## src/rtl/mem_arb_pkg.sv

```systemverilog
// Shared types and constants for the two-requester memory arbiter.
package mem_arb_pkg;

  typedef enum logic [1:0] {ARB_IDLE, ARB_ACCESS, ARB_DONE} arb_state_e;

  localparam logic OWN_CPU = 1'b0;
  localparam logic OWN_AUX = 1'b1;

  localparam int unsigned DEF_TIMEOUT = 255;

endpackage

```

## src/rtl/arb_timeout.sv

```systemverilog
// Loadable up-counter with clear and enable. Flags the increment that reaches TIMEOUT.
module arb_timeout
  import mem_arb_pkg::*;
#(
  parameter int unsigned TIMEOUT = DEF_TIMEOUT,
  localparam int unsigned CW = $clog2(TIMEOUT + 1)
) (
  input  logic          clk,
  input  logic          rst_n,
  input  logic          clr,
  input  logic          load,
  input  logic [CW-1:0] load_val,
  input  logic          en,
  output logic          hit
);

  logic [CW-1:0] cnt_q, cnt_d;

  always_comb begin
    cnt_d = cnt_q;
    if (clr) begin
      cnt_d = '0;
    end else if (load) begin
      cnt_d = load_val;
    end else if (en) begin
      cnt_d = cnt_q + CW'(1);
    end
  end

  always_ff @(posedge clk) begin
    if (!rst_n) begin
      cnt_q <= '0;
    end else begin
      cnt_q <= cnt_d;
    end
  end

  // hit is the cycle whose enabled increment would bring the count to TIMEOUT
  assign hit = en && (cnt_q == CW'(TIMEOUT - 1));

endmodule

```

## src/rtl/mem_arbiter.sv

```systemverilog
// Round-robin arbiter sharing one single-port memory between the CPU and an auxiliary master.
module mem_arbiter
  import mem_arb_pkg::*;
#(
  parameter int unsigned AW      = 16,
  parameter int unsigned DW      = 16,
  parameter int unsigned TIMEOUT = DEF_TIMEOUT
) (
  input  logic          clk,
  input  logic          rst_n,
  input  logic          r0_req,
  input  logic          r0_we,
  input  logic [AW-1:0] r0_addr,
  input  logic [DW-1:0] r0_wdata,
  output logic          r0_ack,
  output logic          r0_err,
  output logic [DW-1:0] r0_rdata,
  input  logic          r1_req,
  input  logic          r1_we,
  input  logic [AW-1:0] r1_addr,
  input  logic [DW-1:0] r1_wdata,
  output logic          r1_ack,
  output logic          r1_err,
  output logic [DW-1:0] r1_rdata,
  output logic          mem_en,
  output logic          mem_we,
  output logic [AW-1:0] mem_addr,
  output logic [DW-1:0] mem_wdata,
  input  logic [DW-1:0] mem_rdata,
  input  logic          mem_ready,
  output logic          busy,
  output logic          owner
);

  arb_state_e    state_q, state_d;
  logic          mem_en_q, mem_en_d, mem_we_q, mem_we_d;
  logic [AW-1:0] mem_addr_q, mem_addr_d;
  logic [DW-1:0] mem_wdata_q, mem_wdata_d;
  logic          owner_q, owner_d, last_q, last_d, busy_q, busy_d;
  logic          r0_ack_q, r0_ack_d, r0_err_q, r0_err_d;
  logic          r1_ack_q, r1_ack_d, r1_err_q, r1_err_d;
  logic [DW-1:0] r0_rdata_q, r0_rdata_d, r1_rdata_q, r1_rdata_d;
  logic          win, tmo_clr, tmo_en, tmo_hit;

  arb_timeout #(
    .TIMEOUT(TIMEOUT)
  ) u_timeout (
    .clk     (clk),
    .rst_n   (rst_n),
    .clr     (tmo_clr),
    .load    (1'b0),
    .load_val('0),
    .en      (tmo_en),
    .hit     (tmo_hit)
  );

  always_comb begin
    state_d     = state_q;
    mem_en_d    = mem_en_q;
    mem_we_d    = mem_we_q;
    mem_addr_d  = mem_addr_q;
    mem_wdata_d = mem_wdata_q;
    owner_d     = owner_q;
    last_d      = last_q;
    r0_ack_d    = 1'b0;
    r0_err_d    = 1'b0;
    r1_ack_d    = 1'b0;
    r1_err_d    = 1'b0;
    r0_rdata_d  = r0_rdata_q;
    r1_rdata_d  = r1_rdata_q;
    tmo_clr     = 1'b0;
    tmo_en      = 1'b0;
    // On a tie the requester that did not go last wins
    win         = (r0_req && r1_req) ? ~last_q : r1_req;

    unique case (state_q)
      ARB_IDLE: begin
        if (r0_req || r1_req) begin
          state_d  = ARB_ACCESS;
          mem_en_d = 1'b1;
          owner_d  = win;
          last_d   = win;
          tmo_clr  = 1'b1;
          if (win == OWN_AUX) begin
            mem_we_d    = r1_we;
            mem_addr_d  = r1_addr;
            mem_wdata_d = r1_wdata;
          end else begin
            mem_we_d    = r0_we;
            mem_addr_d  = r0_addr;
            mem_wdata_d = r0_wdata;
          end
        end
      end
      ARB_ACCESS: begin
        tmo_en = !mem_ready;
        if (mem_ready || tmo_hit) begin
          state_d  = ARB_DONE;
          mem_en_d = 1'b0;
          if (owner_q == OWN_CPU) begin
            r0_ack_d = 1'b1;
            r0_err_d = !mem_ready;
            if (mem_ready && !mem_we_q) r0_rdata_d = mem_rdata;
          end else begin
            r1_ack_d = 1'b1;
            r1_err_d = !mem_ready;
            if (mem_ready && !mem_we_q) r1_rdata_d = mem_rdata;
          end
        end
      end
      ARB_DONE: state_d = ARB_IDLE;
      default:  state_d = ARB_IDLE;
    endcase

    busy_d = (state_d != ARB_IDLE);
  end

  always_ff @(posedge clk) begin
    if (!rst_n) begin
      state_q     <= ARB_IDLE;
      mem_en_q    <= 1'b0;
      mem_we_q    <= 1'b0;
      mem_addr_q  <= '0;
      mem_wdata_q <= '0;
      owner_q     <= OWN_CPU;
      last_q      <= OWN_AUX;
      busy_q      <= 1'b0;
      r0_ack_q    <= 1'b0;
      r0_err_q    <= 1'b0;
      r1_ack_q    <= 1'b0;
      r1_err_q    <= 1'b0;
      r0_rdata_q  <= '0;
      r1_rdata_q  <= '0;
    end else begin
      state_q     <= state_d;
      mem_en_q    <= mem_en_d;
      mem_we_q    <= mem_we_d;
      mem_addr_q  <= mem_addr_d;
      mem_wdata_q <= mem_wdata_d;
      owner_q     <= owner_d;
      last_q      <= last_d;
      busy_q      <= busy_d;
      r0_ack_q    <= r0_ack_d;
      r0_err_q    <= r0_err_d;
      r1_ack_q    <= r1_ack_d;
      r1_err_q    <= r1_err_d;
      r0_rdata_q  <= r0_rdata_d;
      r1_rdata_q  <= r1_rdata_d;
    end
  end

  assign mem_en    = mem_en_q;
  assign mem_we    = mem_we_q;
  assign mem_addr  = mem_addr_q;
  assign mem_wdata = mem_wdata_q;
  assign owner     = owner_q;
  assign busy      = busy_q;
  assign r0_ack    = r0_ack_q;
  assign r0_err    = r0_err_q;
  assign r0_rdata  = r0_rdata_q;
  assign r1_ack    = r1_ack_q;
  assign r1_err    = r1_err_q;
  assign r1_rdata  = r1_rdata_q;

endmodule

```

## config.mk

```make
export PLATFORM = asap7
export DESIGN_NAME = mem_arbiter
export DESIGN_NICKNAME = d
export VERILOG_FILES = /design/src/rtl/mem_arb_pkg.sv /design/src/rtl/arb_timeout.sv /design/src/rtl/mem_arbiter.sv
export SDC_FILE = /design/constraint.sdc
export NUM_CORES = 1
export LEC_CHECK = 0
export ABC_AREA = 1
export BUFFER_PORTS_ARGS = -buffer_cell BUFx2_ASAP7_75t_R
export CAP_MARGIN = 20
export CELL_PAD_IN_SITES_DETAIL_PLACEMENT = 0
export CELL_PAD_IN_SITES_GLOBAL_PLACEMENT = 1
export CORE_MARGIN = 1
export CORE_UTILIZATION = 44
export CORNER = BC
export CTS_CLUSTER_DIAMETER = 10
export DETAILED_ROUTE_END_ITERATION = 16
export PLACE_DENSITY = 0.95
export SLEW_MARGIN = 25
export SYNTH_ARGS = -nofsm -noshare
export SYNTH_HDL_FRONTEND = slang
export SYNTH_HIERARCHICAL = 1
export SYNTH_MINIMUM_KEEP_SIZE = 0
export SYNTH_SLANG_ARGS = --single-unit
```

## constraint.sdc

```tcl
# times in ps, capacitances in fF
create_clock -name clk -period 336 [get_ports clk]
set_input_delay 50.4 -clock clk [delete_from_list [all_inputs] [get_ports clk]]
set_output_delay 50.4 -clock clk [all_outputs]
set_load 2 [all_outputs]
```

==> metrics.md, run 1 <==
| Metric | Value |
|---|---|
| Setup-failing EPs final | 0 |
| Gate count after technology mapping | 590 |
| Total Nets Final | 820 |
| Utilization of the core after routing | 0.5257 |
| Final HPWL from detailed placement | between 1000 and 1500 um |
| Total number of vias | between 5k and 6k |
| Largest clock skew in the final design | 2.557 ps |
| Number of clock buffers inserted by TritonCTS | 9 |
| CP bufs+invs | 1 |
| Top cells by area, synth | DFFHQNx1_ASAP7_75t_R, AOI21x1_ASAP7_75t_R, OAI21x1_ASAP7_75t_R |
| Highest fanout seen on the critical path | 32 |
| Number of max-cap violations | 0 |
| Arrival time of data at the critical path endpoint | around 250 ps |
| H-tree levels | 3 |
| Sequential area share after synthesis | 0.3305 |
| Final non-filler cell total | approximately 830 |
| Hold/Removal Path Class | primary input to flip-flop |
| Number of standard-cell rows in the floorplan | between 40 and 50 |
| Clock input transition at the sequential cells of the worst setup and hold paths | 20 ps |
| Clock tree sinks | 83 |
| Crit. End Element | flip-flop |
| Area share of the leading cell type in the synthesized netlist | 0.3305 |
| Buffers on Ports | around 160 |
| Highest-delay cell along the critical path | NOR2x2_ASAP7_75t_R |
| Share of layout cells above drive strength 1 | 0.2791 |
| Count of nets left with antenna violations after detail routing | 0 |
| Count of warnings emitted by yosys | 33 |
| WL per Instance | roughly 1.8 um |
| I/O pins | approximately 160 |
| Buffer cell driving the clock tree root | BUFx4_ASAP7_75t_R |
| CTS Hold Buffers Added | 0 |
| Syn Std Cell Area | ~73 sq um |
| Fill cell total of the finished layout | ~850 |
| Number of global-route vias before repair | 5364 |
| Total die area | 222.0 sq um |
| Combined flip-flop and latch cell area | about 24 sq um |
| Core ar. | 163.1 sq um |
| Number of distinct standard cells referenced by the synthesized netlist | 29 |
| Kind of cell with the highest combined delay on the critical path | simple AND/OR/NAND/NOR gates |
| Post-CTS repair timing setup buffer count | 0 |
| Setup repair after global routing missed its margin | false |
| Critical Path Start Type | flip-flop |
| P per Cell Area | between 10000 and 15000 nW/um^2 |
| Post-route worst setup slack | roughly 130 ps |
| Gr usage total | 0.08408 |
| Worst-case setup slack after placement | 123.1 ps |
| Chip Width | 14.90 um |
| Library cell with the highest instance count after synthesis | INVx1_ASAP7_75t_R |
| Routability cong. | 0.5442 |
| Path length in cells of the critical path | 5 |
| Post_cts resized | 0 |
| Vias per inst | approximately 6.4 |
| Gr ovfl total | 0 |
| Maximum number of pins on one net before global-route repair | 37 |
| Critical path required time | 382 ps |
| Yosys top cell by area | DFFHQNx1_ASAP7_75t_R |
| Leading cell types by count after synthesis | INVx1_ASAP7_75t_R, AOI21x1_ASAP7_75t_R, DFFHQNx1_ASAP7_75t_R, OAI21x1_ASAP7_75t_R, NAND2x1_ASAP7_75t_R |
| Flip-flop and latch count after synthesis | 83 |
| Worst hold stages | 3 |
| Static power due to leakage | between 40 and 50 nW |
| DR pass1 iterations | 3 |
| Most common flop cell mapped by yosys | DFFHQNx1_ASAP7_75t_R |
| Layout Area Growth over Synthesis | 17.08% |
| Final max-slew violation count | 0 |
| Initial standard-cell utilization of the core | 0.4490 |
| DRC viols | 0 |
| Final TNS setup | 0 ps |
| Initial drt markers | 80 |
| Mean Syn Cell Area | 0.1241 sq um |
| Critical setup path kind | flip-flop to flip-flop |
| Worst-Skew Late Latency | around 48 ps |
| Share of async-settable or async-resettable flops after synthesis | 0 |
| Max incr delay on CP | 59 ps |
| Worst Reg-to-Reg Cells | 5 |
| Wire length of the first global-routing pass | around 2400 um |
| Footprint of the multi-input gates | roughly 39 sq um |
| Clock tree from TritonCTS | built |
| Aggregate routed wire length | between 1500 and 2000 um |
| Peak supply drop | ~2.8 mV |
| Number of instances in the placed design | slightly above 800 |
| Area of placed instances | between 80 and 90 sq um |
| Status | complete, no violations |
| Die extent in y | between 10 and 15 um |
| Highest clock rate | 4839 MHz |
| Final hold viol count | 0 |
| Final antenna diode count | 0 |
| Crit path cell chain | INVx1 > NAND2x2 > NOR2x2 > NAND3x1 > AOI21x1 |
| Final cycle utilization of the critical path | 0.6150 |
| Slew of the pin with the lowest slew margin | around 170 ps |
| Slack of the worst reg-to-reg path | approximately 130 ps |
| Min Clock Period, post-route | 206.7 ps |
| Layout Cell Area excl Fill | around 86 sq um |
| Slew Limit Headroom | 0.4591 |
| Maximum root-to-sink buffer count | 2 |
==> kinds of logic after synthesis <==
group / after synthesis / synth area share
buffers and inverters: 165 / 0.1392
AOI/OAI and AO/OA: 191 / 0.3047
and+or+nand+nor: 149 / 0.2226
other: 1 / 0.0005974
DFF: 83 / 0.3305
xor gates and xnor gates: 1 / 0.002389
==> sequential cells by signal, indices dropped and copies added, names as in the netlist <==
signal / cells
mem_en: 1
r1_rdata: 16
r1_ack: 1
r1_err: 1
last_q: 1
r0_err: 1
r0_ack: 1
u_timeout/cnt_q: 8
r0_rdata: 16
mem_we: 1
mem_addr: 16
busy: 1
owner: 1
state_q: 2
mem_wdata: 16
==> stage by stage <==
step | total power [W] | hold WS (ps)
after floorplan | 0.0006515 | 44.21
after global placement | 0.0006971 | 43.24
after detailed placement | 0.0007006 | 43.68
after CTS | 0.0009579 | 14.22
after global routing | 0.0009793 | 13.43
final | 0.0009533 | 15.33
==> layer usage <==
layer / wire length (um) / track usage
M2: 549 / 0.1734
M5: 117 / 0.04825
M6: 0 / 0
M7: 0 / 0
M4: 131 / 0.02715
M3: 712 / 0.1634
==> worst reg2reg max path: cells and delay by family, from the launching register on <==
family,cells,stage delay [ps]
simple gates,3,130
flops,1,50
buf+inv,1,15
compound gates,1,10
==> path summary, 6_finish.rpt <==
path                                                  end                      from
worst max-delay path             r1_rdata[6]$_SDFFE_PN0P_     state_q[0]$_SDFF_PN0_
worst min-delay path            mem_wdata[1]$_SDFFE_PN0P_               r1_wdata[1]
worst max register to register   r1_rdata[6]$_SDFFE_PN0P_     state_q[0]$_SDFF_PN0_
worst min register to register   r0_rdata[1]$_SDFFE_PN0P_  r0_rdata[1]$_SDFFE_PN0P_
==> placed cells by master (no fill, tap or decap) <==
master | synthesis | final
NOR2x2_ASAP7_75t_R | 6 | 6
AND3x1_ASAP7_75t_R | 5 | 5
AND2x2_ASAP7_75t_R | 5 | 5
INVx1_ASAP7_75t_R | 119 | 119
DFFHQNx1_ASAP7_75t_R | 83 | 83
BUFx2_ASAP7_75t_R | 16 | 160
INVx3_ASAP7_75t_R | 0 | 1
INVx4_ASAP7_75t_R | 2 | 2
BUFx4_ASAP7_75t_R | 0 | 9
NOR2x1_ASAP7_75t_R | 44 | 44
NOR3x1_ASAP7_75t_R | 2 | 2
OR2x2_ASAP7_75t_R | 1 | 1
NAND3x1_ASAP7_75t_R | 35 | 35
AOI22x1_ASAP7_75t_R | 5 | 5
XOR2x1_ASAP7_75t_R | 1 | 1
AOI21x1_ASAP7_75t_R | 107 | 107
INVx5_ASAP7_75t_R | 0 | 1
BUFx3_ASAP7_75t_R | 12 | 7
TIELOx1_ASAP7_75t_R | 1 | 10
OR4x1_ASAP7_75t_R | 1 | 1
OAI21x1_ASAP7_75t_R | 70 | 70
AO22x1_ASAP7_75t_R | 1 | 1
OA211x2_ASAP7_75t_R | 1 | 1
NAND2x2_ASAP7_75t_R | 3 | 3
AO21x1_ASAP7_75t_R | 2 | 2
NAND2x1_ASAP7_75t_R | 45 | 45
INVx2_ASAP7_75t_R | 2 | 2
OA21x2_ASAP7_75t_R | 5 | 5
AND4x1_ASAP7_75t_R | 2 | 2
BUFx12_ASAP7_75t_R | 0 | 3
==> report_power, final <==
group,internal [W],switching (W)
clock,0.000135,0.000132
combinational,0.0000925,0.000173
sequential,0.000408,0.0000122
total,0.000636,0.000317
==> cell type report <==
type / instances / share of cell area
Tie cell: 10 / 0.005102
Multi-Input combinational cell: 341 / 0.4524
Inverter: 123 / 0.06412
Tap cell: 94 / 0.03197
Clock buffer: 14 / 0.02058
Sequential cell: 83 / 0.2823
Clock inverter: 2 / 0.002041
Timing Repair Buffer: 165 / 0.1415
Power figures use the tool's default switching activity.
==> inputs of run 2 (changes only) <==
- ABC_AREA: 1 -> 0
- CORE_UTILIZATION: 44 -> 35
- PLACE_DENSITY: 0.95 -> 0.89
- clock period: 336 -> 180 ps (I/O delays scaled with it)
==> run 2 against run 1 <==
The flow now finishes with violations (setup timing); global-route usage down 1.0 points; cell count shrank 15%; critical path depth is 2 higher; total power rose by 77%; critical path type unchanged; critical endpoint is now r0_err$_SDFF_PP0_; largest power group unchanged.
==> metrics.md, run 2 <==
| Metric | Value |
|---|---|
| Status | complete, but fails checks |
| Violated checks | setup timing |
| Crit. End Element | flip-flop |
| Critical path required time | around 220 ps |
| Highest-delay cell along the critical path | DFFHQNx1_ASAP7_75t_R |
| Most common flop cell mapped by yosys | DFFHQNx1_ASAP7_75t_R |
| Wire length of the first global-routing pass | 2019 um |
| DR pass1 iterations | 5 |
| Buffer cell driving the clock tree root | BUFx4_ASAP7_75t_R |
| Number of global-route vias before repair | about 4.3k |
| Area share of the leading cell type in the synthesized netlist | 0.4359 |
| Initial standard-cell utilization of the core | 0.3568 |
| Final HPWL from detailed placement | 963.9 um |
| Aggregate routed wire length | 1293 um |
| Core ar. | ~160 sq um |
| Gr usage total | 0.07371 |
| Most common library cell in the layout ignoring fill and taps | BUFx2_ASAP7_75t_R |
| Chip Width | 14.59 um |
| Post_cts resized | 0 |
| P per Cell Area | 23180 nW/um^2 |
| Library cell with the highest instance count after synthesis | DFFHQNx1_ASAP7_75t_R |
| Largest clock skew in the final design | approximately 2.8 ps |
| Most used cells in the layout excluding fill and tap cells | BUFx2_ASAP7_75t_R, DFFHQNx1_ASAP7_75t_R, INVx1_ASAP7_75t_R |
| Gate count after technology mapping | 427 |
| Sequential area share after synthesis | 0.4359 |
| Leading cell types by count after synthesis | DFFHQNx1_ASAP7_75t_R, INVx1_ASAP7_75t_R, OA211x2_ASAP7_75t_R, AND2x2_ASAP7_75t_R, NAND2x1_ASAP7_75t_R |
| Final hold viol count | 0 |
| I/O pins | approximately 160 |
| Routability cong. | around 0.57 |
| Highest fanout seen on the critical path | 4 |
| Initial drt markers | ~190 |
| Share of async-settable or async-resettable flops after synthesis | 0 |
| Number of max-cap violations | 0 |
| Crit path cell chain | OR3x1 > OR4x1 > INVx1 > AND4x2 > OA211x2 > AND3x1 > AND2x2 |
| Mean Syn Cell Area | ~0.13 sq um |
| Maximum number of pins on one net before global-route repair | 50 |
| GR M2 Demand/Resource | 0.1655 |
| Syn Std Cell Area | 55.52 sq um |
| Setup repair after global routing missed its margin | true |
| WL per Instance | approximately 1.8 um |
| H-tree levels | 3 |
| Final TNS setup | -16.26 ps |
| Vias per inst | approximately 6.4 |
| Critical setup path kind | flip-flop to flip-flop |
| Flip-flop and latch count after synthesis | 83 |
| Clock input transition at the sequential cells of the worst setup and hold paths | 19 ps |
| Die extent in y | about 15 um |
| Arrival time of data at the critical path endpoint | ~230 ps |
| Critical Path Start Type | flip-flop |
| Maximum root-to-sink buffer count | 2 |
| Slew Limit Headroom | 0.7263 |
| Final antenna diode count | 0 |
| Clock tree from TritonCTS | built |
| Gr ovfl total | 0 |
| Routing usage on M4 | 0.04076 |
| Worst-Skew Late Latency | 48 ps |
| Global Route M3 Usage | 0.1268 |
| DRC viols | 0 |
| Top cells by area, synth | DFFHQNx1_ASAP7_75t_R, OA211x2_ASAP7_75t_R, AO221x1_ASAP7_75t_R |
| Number of distinct standard cells referenced by the synthesized netlist | 31 |
| Total number of vias | about 4.6k |
| Power consumption | ~0.0017 W |
| Yosys top cell by area | DFFHQNx1_ASAP7_75t_R |
| Number of clock buffers inserted by TritonCTS | 9 |
| Highest clock rate | approximately 5300 MHz |
| Buffers on Ports | 158 |
| Count of warnings emitted by yosys | 33 |
| Layout Area Growth over Synthesis | 31.46% |
| Number of standard-cell rows in the floorplan | 46 |
| Slew of the pin with the lowest slew margin | 87.60 ps |
| Final max-slew violation count | 0 |
| Share of layout cells above drive strength 1 | 0.5608 |
| Post-route worst setup slack | -7.278 ps |
| Static power due to leakage | approximately 45 nW |
| Final cycle utilization of the critical path | 1.040 |
| Count of nets left with antenna violations after detail routing | 0 |
| Total Nets Final | between 600 and 700 |
| Hold/Removal Path Class | primary input to flip-flop |
| Setup-failing EPs final | 3 |
| Clock tree sinks | 83 |
| Most utilized layer in the global route result | M2 |
| Min Clock Period, post-route | between 150 and 200 ps |
| Total die area | between 200 and 250 sq um |
| Max incr delay on CP | about 40 ps |
| Peak supply drop | around 6.5 mV |
==> run 2: power by group <==
group | leakage, nW | switching [W] | internal (W)
clock network | 1.63 | 0.000241 | 0.000259
registers | 13.4 | 0.0000239 | 0.000770
logic | 29.4 | 0.000186 | 0.000213
==> run 2: worst paths after layout <==
check | slack [ps] | depth (start not counted) | to | startpoint
worst max register to register | -7 | 7 | r0_err$_SDFF_PP0_ | u_timeout/cnt_q[2]$_SDFFE_PP0P_
worst min-delay path | 6 | 3 | last_q$_SDFFE_PN1P_ | r0_req
worst min register to register | 41 | 1 | r0_ack$_SDFF_PN0_ | owner$_SDFFE_PN0P_
worst max-delay path | -7 | 7 | r0_err$_SDFF_PP0_ | u_timeout/cnt_q[2]$_SDFFE_PP0P_
==> run 2: through the flow <==
step	setup slack [ps]	std cells	area [sq um]	util	hold WS (ps)
after global routing	-11.09	709	72.99	0.4691	4.638
final	-7.278	709	72.99	0.4691	6.348
after detailed placement	-10.74	676	69.75	0.4483	43.29
after floorplan	-19.01	435	56.03	-	33.01
after CTS	-6.927	709	72.99	0.4691	4.396
after global placement	-9.155	676	69.75	0.4483	43.29
==> run 2: layout make-up <==
type,instances,area (sq um)
Fill cell,813,82.61
Clock inverter,2,0.1750
Tap cell,92,2.683
Sequential cell,83,24.20
Inverter,82,3.660
Tie cell,9,0.3937
Multi-Input combinational cell,230,25.08
Clock buffer,14,1.808
Timing Repair Buffer,197,14.99
==> run 2: critical path: cells and delay by family, from the launching register on <==
family | cells | cell delay, ps
AOI/OAI and AO/OA | 1 | 24
buffers and inverters | 1 | 7
DFF | 1 | 40
and+or+nand+nor | 5 | 109
==> run 2: routing by layer <==
metal / vias to the layer above / routed length (um)
M4: 76 / 202
M6: 0 / 0
M1: 1815 / -
M3: 334 / 529
M7: - / 0
M2: 2346 / 491
M5: 0 / 69
==> run 2: repair_timing <==
action	4_1_cts	5_1_grt
endpoints found under the hold margin	32	0
setup endpoints to repair	2	3
pin swaps	2	0
setup buffers	1	0
hold buffers	16	0
==> run 2: cells by family (layout without fill, tap and decap cells) <==
| group | Yosys count | after routing | synth area share |
|---|---|---|---|
| xor gates and xnor gates | 5 | 5 | 0.01471 |
| and+or+nand+nor | 107 | 107 | 0.1733 |
| buffers and inverters | 113 | 295 | 0.1129 |
| AOI/OAI and AO/OA | 118 | 118 | 0.2623 |
| other | 1 | 9 | 0.0007878 |
| DFF | 83 | 83 | 0.4359 |
==> inputs of run 3 (changes only) <==
- ABC_AREA: 0 -> 1
- CORE_UTILIZATION: 35 -> 37
==> run 3 against run 2 <==
The flow now finishes without violations; critical path depth down 5; die area up 21%; non-clock buffer count up 82; sequential share of layout area down 7.8 points; via count up 24%; sequential cell count unchanged.
==> metrics.md, run 3 (same netlist as run 1, synthesis figures left out) <==
| Metric | Value |
|---|---|
| I/O pins | between 150 and 200 |
| Total die area | around 260 sq um |
| Max incr delay on CP | 54 ps |
| Final TNS setup | 0 ps |
| Setup repair after global routing missed its margin | false |
| Combined flip-flop and latch cell area | roughly 24 sq um |
| Most used cells in the layout excluding fill and tap cells | BUFx2_ASAP7_75t_R, INVx1_ASAP7_75t_R, AOI21x1_ASAP7_75t_R |
| H-tree levels | 3 |
| Hold Path Origin | r0_addr[5] |
| Crit. Startpoint | owner$_SDFFE_PN0P_ |
| Routed M2 length | ~600 um |
| Chip Width | between 15 and 20 um |
| Setup-failing EPs final | 0 |
| Routability cong. | 0.5320 |
| Static power due to leakage | between 50 and 60 nW |
| Final HPWL from detailed placement | 1216 um |
| Hold/Removal Path Class | primary input to flip-flop |
| Largest clock skew in the final design | 3.237 ps |
| Maximum number of pins on one net before global-route repair | 34 |
| Slack of the worst reg-to-reg path | around 7.7 ps |
| Critical Path Start Type | flip-flop |
| Kind of cell with the highest combined delay on the critical path | flip-flops |
| Crit. End Element | output pin |
| Buffers on Ports | around 160 |
| Clock input transition at the sequential cells of the worst setup and hold paths | ~21 ps |
| Final max-slew violation count | 0 |
| Core ar. | roughly 190 sq um |
| Number of global-route vias before repair | about 5.6k |
| Highest clock rate | about 5700 MHz |
| Final antenna diode count | 0 |
| Highest-delay cell along the critical path | DFFHQNx2_ASAP7_75t_R |
| Peak supply drop | between 5 and 6 mV |
| Number of instances in the placed design | about 850 |
| Wire length of the first global-routing pass | 2636 um |
| Most common library cell in the layout ignoring fill and taps | BUFx2_ASAP7_75t_R |
| Number of max-cap violations | 0 |
| Crit path cell chain | INVx5 > BUFx2 |
| Buffer cell driving the clock tree root | BUFx4_ASAP7_75t_R |
| Initial drt markers | between 70 and 80 |
| Die extent in y | 16.07 um |
| Vias per inst | between 5 and 6 |
| Worst-Skew Late Latency | roughly 49 ps |
| Power consumption | between 0.0015 and 0.002 W |
| Gr usage total | 0.07876 |
| Highest fanout seen on the critical path | 13 |
| Number of standard-cell rows in the floorplan | slightly above 50 |
| Critical path required time | about 150 ps |
| Routed length on M4 | roughly 150 um |
| Gr ovfl total | 0 |
| CP bufs+invs | 2 |
| Detail Route M3 WL | roughly 750 um |
| Maximum root-to-sink buffer count | 2 |
| Layout Area Growth over Synthesis | 30.55% |
| Share of layout cells above drive strength 1 | 0.3787 |
| Status | complete, no violations |
| DRC viols | 0 |
| Count of nets left with antenna violations after detail routing | 0 |
| Final cycle utilization of the critical path | 0.9696 |
| Initial standard-cell utilization of the core | 0.3787 |
| P per Cell Area | between 15000 and 20000 nW/um^2 |
| Number of clock buffers inserted by TritonCTS | 9 |
| Final hold viol count | 0 |
| Utilization of the core after routing | 0.4944 |
| Fill cell total of the finished layout | ~1.0k |
| Clock tree sinks | between 80 and 90 |
| Slew of the pin with the lowest slew margin | approximately 110 ps |
| Aggregate routed wire length | about 1600 um |
| Min Clock Period, post-route | between 150 and 200 ps |
| Arrival time of data at the critical path endpoint | approximately 150 ps |
| WL per Instance | approximately 1.7 um |
| Total Nets Final | 935 |
| DR pass1 iterations | 2 |
| Final non-filler cell total | about 960 |
| Total number of vias | between 5k and 6k |
| Slew Limit Headroom | 0.6704 |
| Clock tree from TritonCTS | built |
| Crit Reg-Reg Startpoint | state_q[1]$_SDFF_PN0_ |
| Critical setup path kind | flip-flop to output pin |
| Hold WS | around 3.3 ps |
| Footprint of the multi-input gates | 38.84 sq um |
run 3: changes by cell type in the layout (fill, tap and decap cells not counted), sizes merged, moves of 14 or more:
cell and delta:
NOR2 +47, OAI21 +66, NAND2 +14, AOI21 +106
OA211 -67, INV +44, AND2 -41, NAND3 +34
BUF +80, AO221 -33
run 3: path summary, 6_finish.rpt:
kind | endpoint | cells past startpoint
worst max-delay path | owner | 2
worst min-delay path | mem_addr[5]$_SDFFE_PN0P_ | 5
worst max register to register | u_timeout/cnt_q[5]$_SDFFE_PP0P_ | 8
worst min register to register | r1_rdata[0]$_SDFFE_PN0P_ | 3
run 3: cell type report:
cell class                 instances  area share
clock buffer                      12     0.01693
clock inverter                     4    0.003661
inverter                         123     0.05766
multi-input combinational        341      0.4063
sequential                        83      0.2534
tap                              102     0.03112
tie                               10    0.004576
timing repair buffer             279      0.2257
timing repair inverter             1   0.0006101
run 3: tightest hold or removal path, delay by kind of cell:
kind / cells / cell delay, ps
AOI/OAI and AO/OA: 2 / 12
buffers and inverters: 2 / 18
and+or+nand+nor: 1 / 7
run 3: routing by layer:
| layer | global-route usage | share of wire |
|---|---|---|
| M7 | 0 | 0 |
| M3 | 0.1528 | 0.46 |
| M6 | 0 | 0 |
| M2 | 0.1675 | 0.37 |
| M4 | 0.02605 | 0.091 |
| M5 | 0.03986 | 0.078 |
run 3: through the flow:
step	area, sq um	setup WS (ps)
after floorplan	73.67	-12.82
after global placement	87.26	9.261
after detailed placement	87.26	6.785
after CTS	95.29	2.397
after global routing	95.59	1.006
final	95.59	5.476
run 3: what timing repair did:
| action | CTS | global route |
|---|---|---|
| endpoints found under the hold margin | 66 | 0 |
| setup buffers | 0 | 3 |
| pin swaps | 0 | 1 |
| hold buffers | 82 | 0 |
| endpoints found under the setup margin | 1 | 12 |
| gates cloned | 1 | 0 |
| gates resized for setup | 2 | 1 |
run 3: report_power, final:
group          internal (W)  switching [W]  leakage (nW)  total (W)
clock              0.000247       0.000268          1.63   0.000514
sequential         0.000761      0.0000187          13.5   0.000780
combinational      0.000244       0.000350          40.0   0.000593
total               0.00125       0.000636          55.1    0.00189
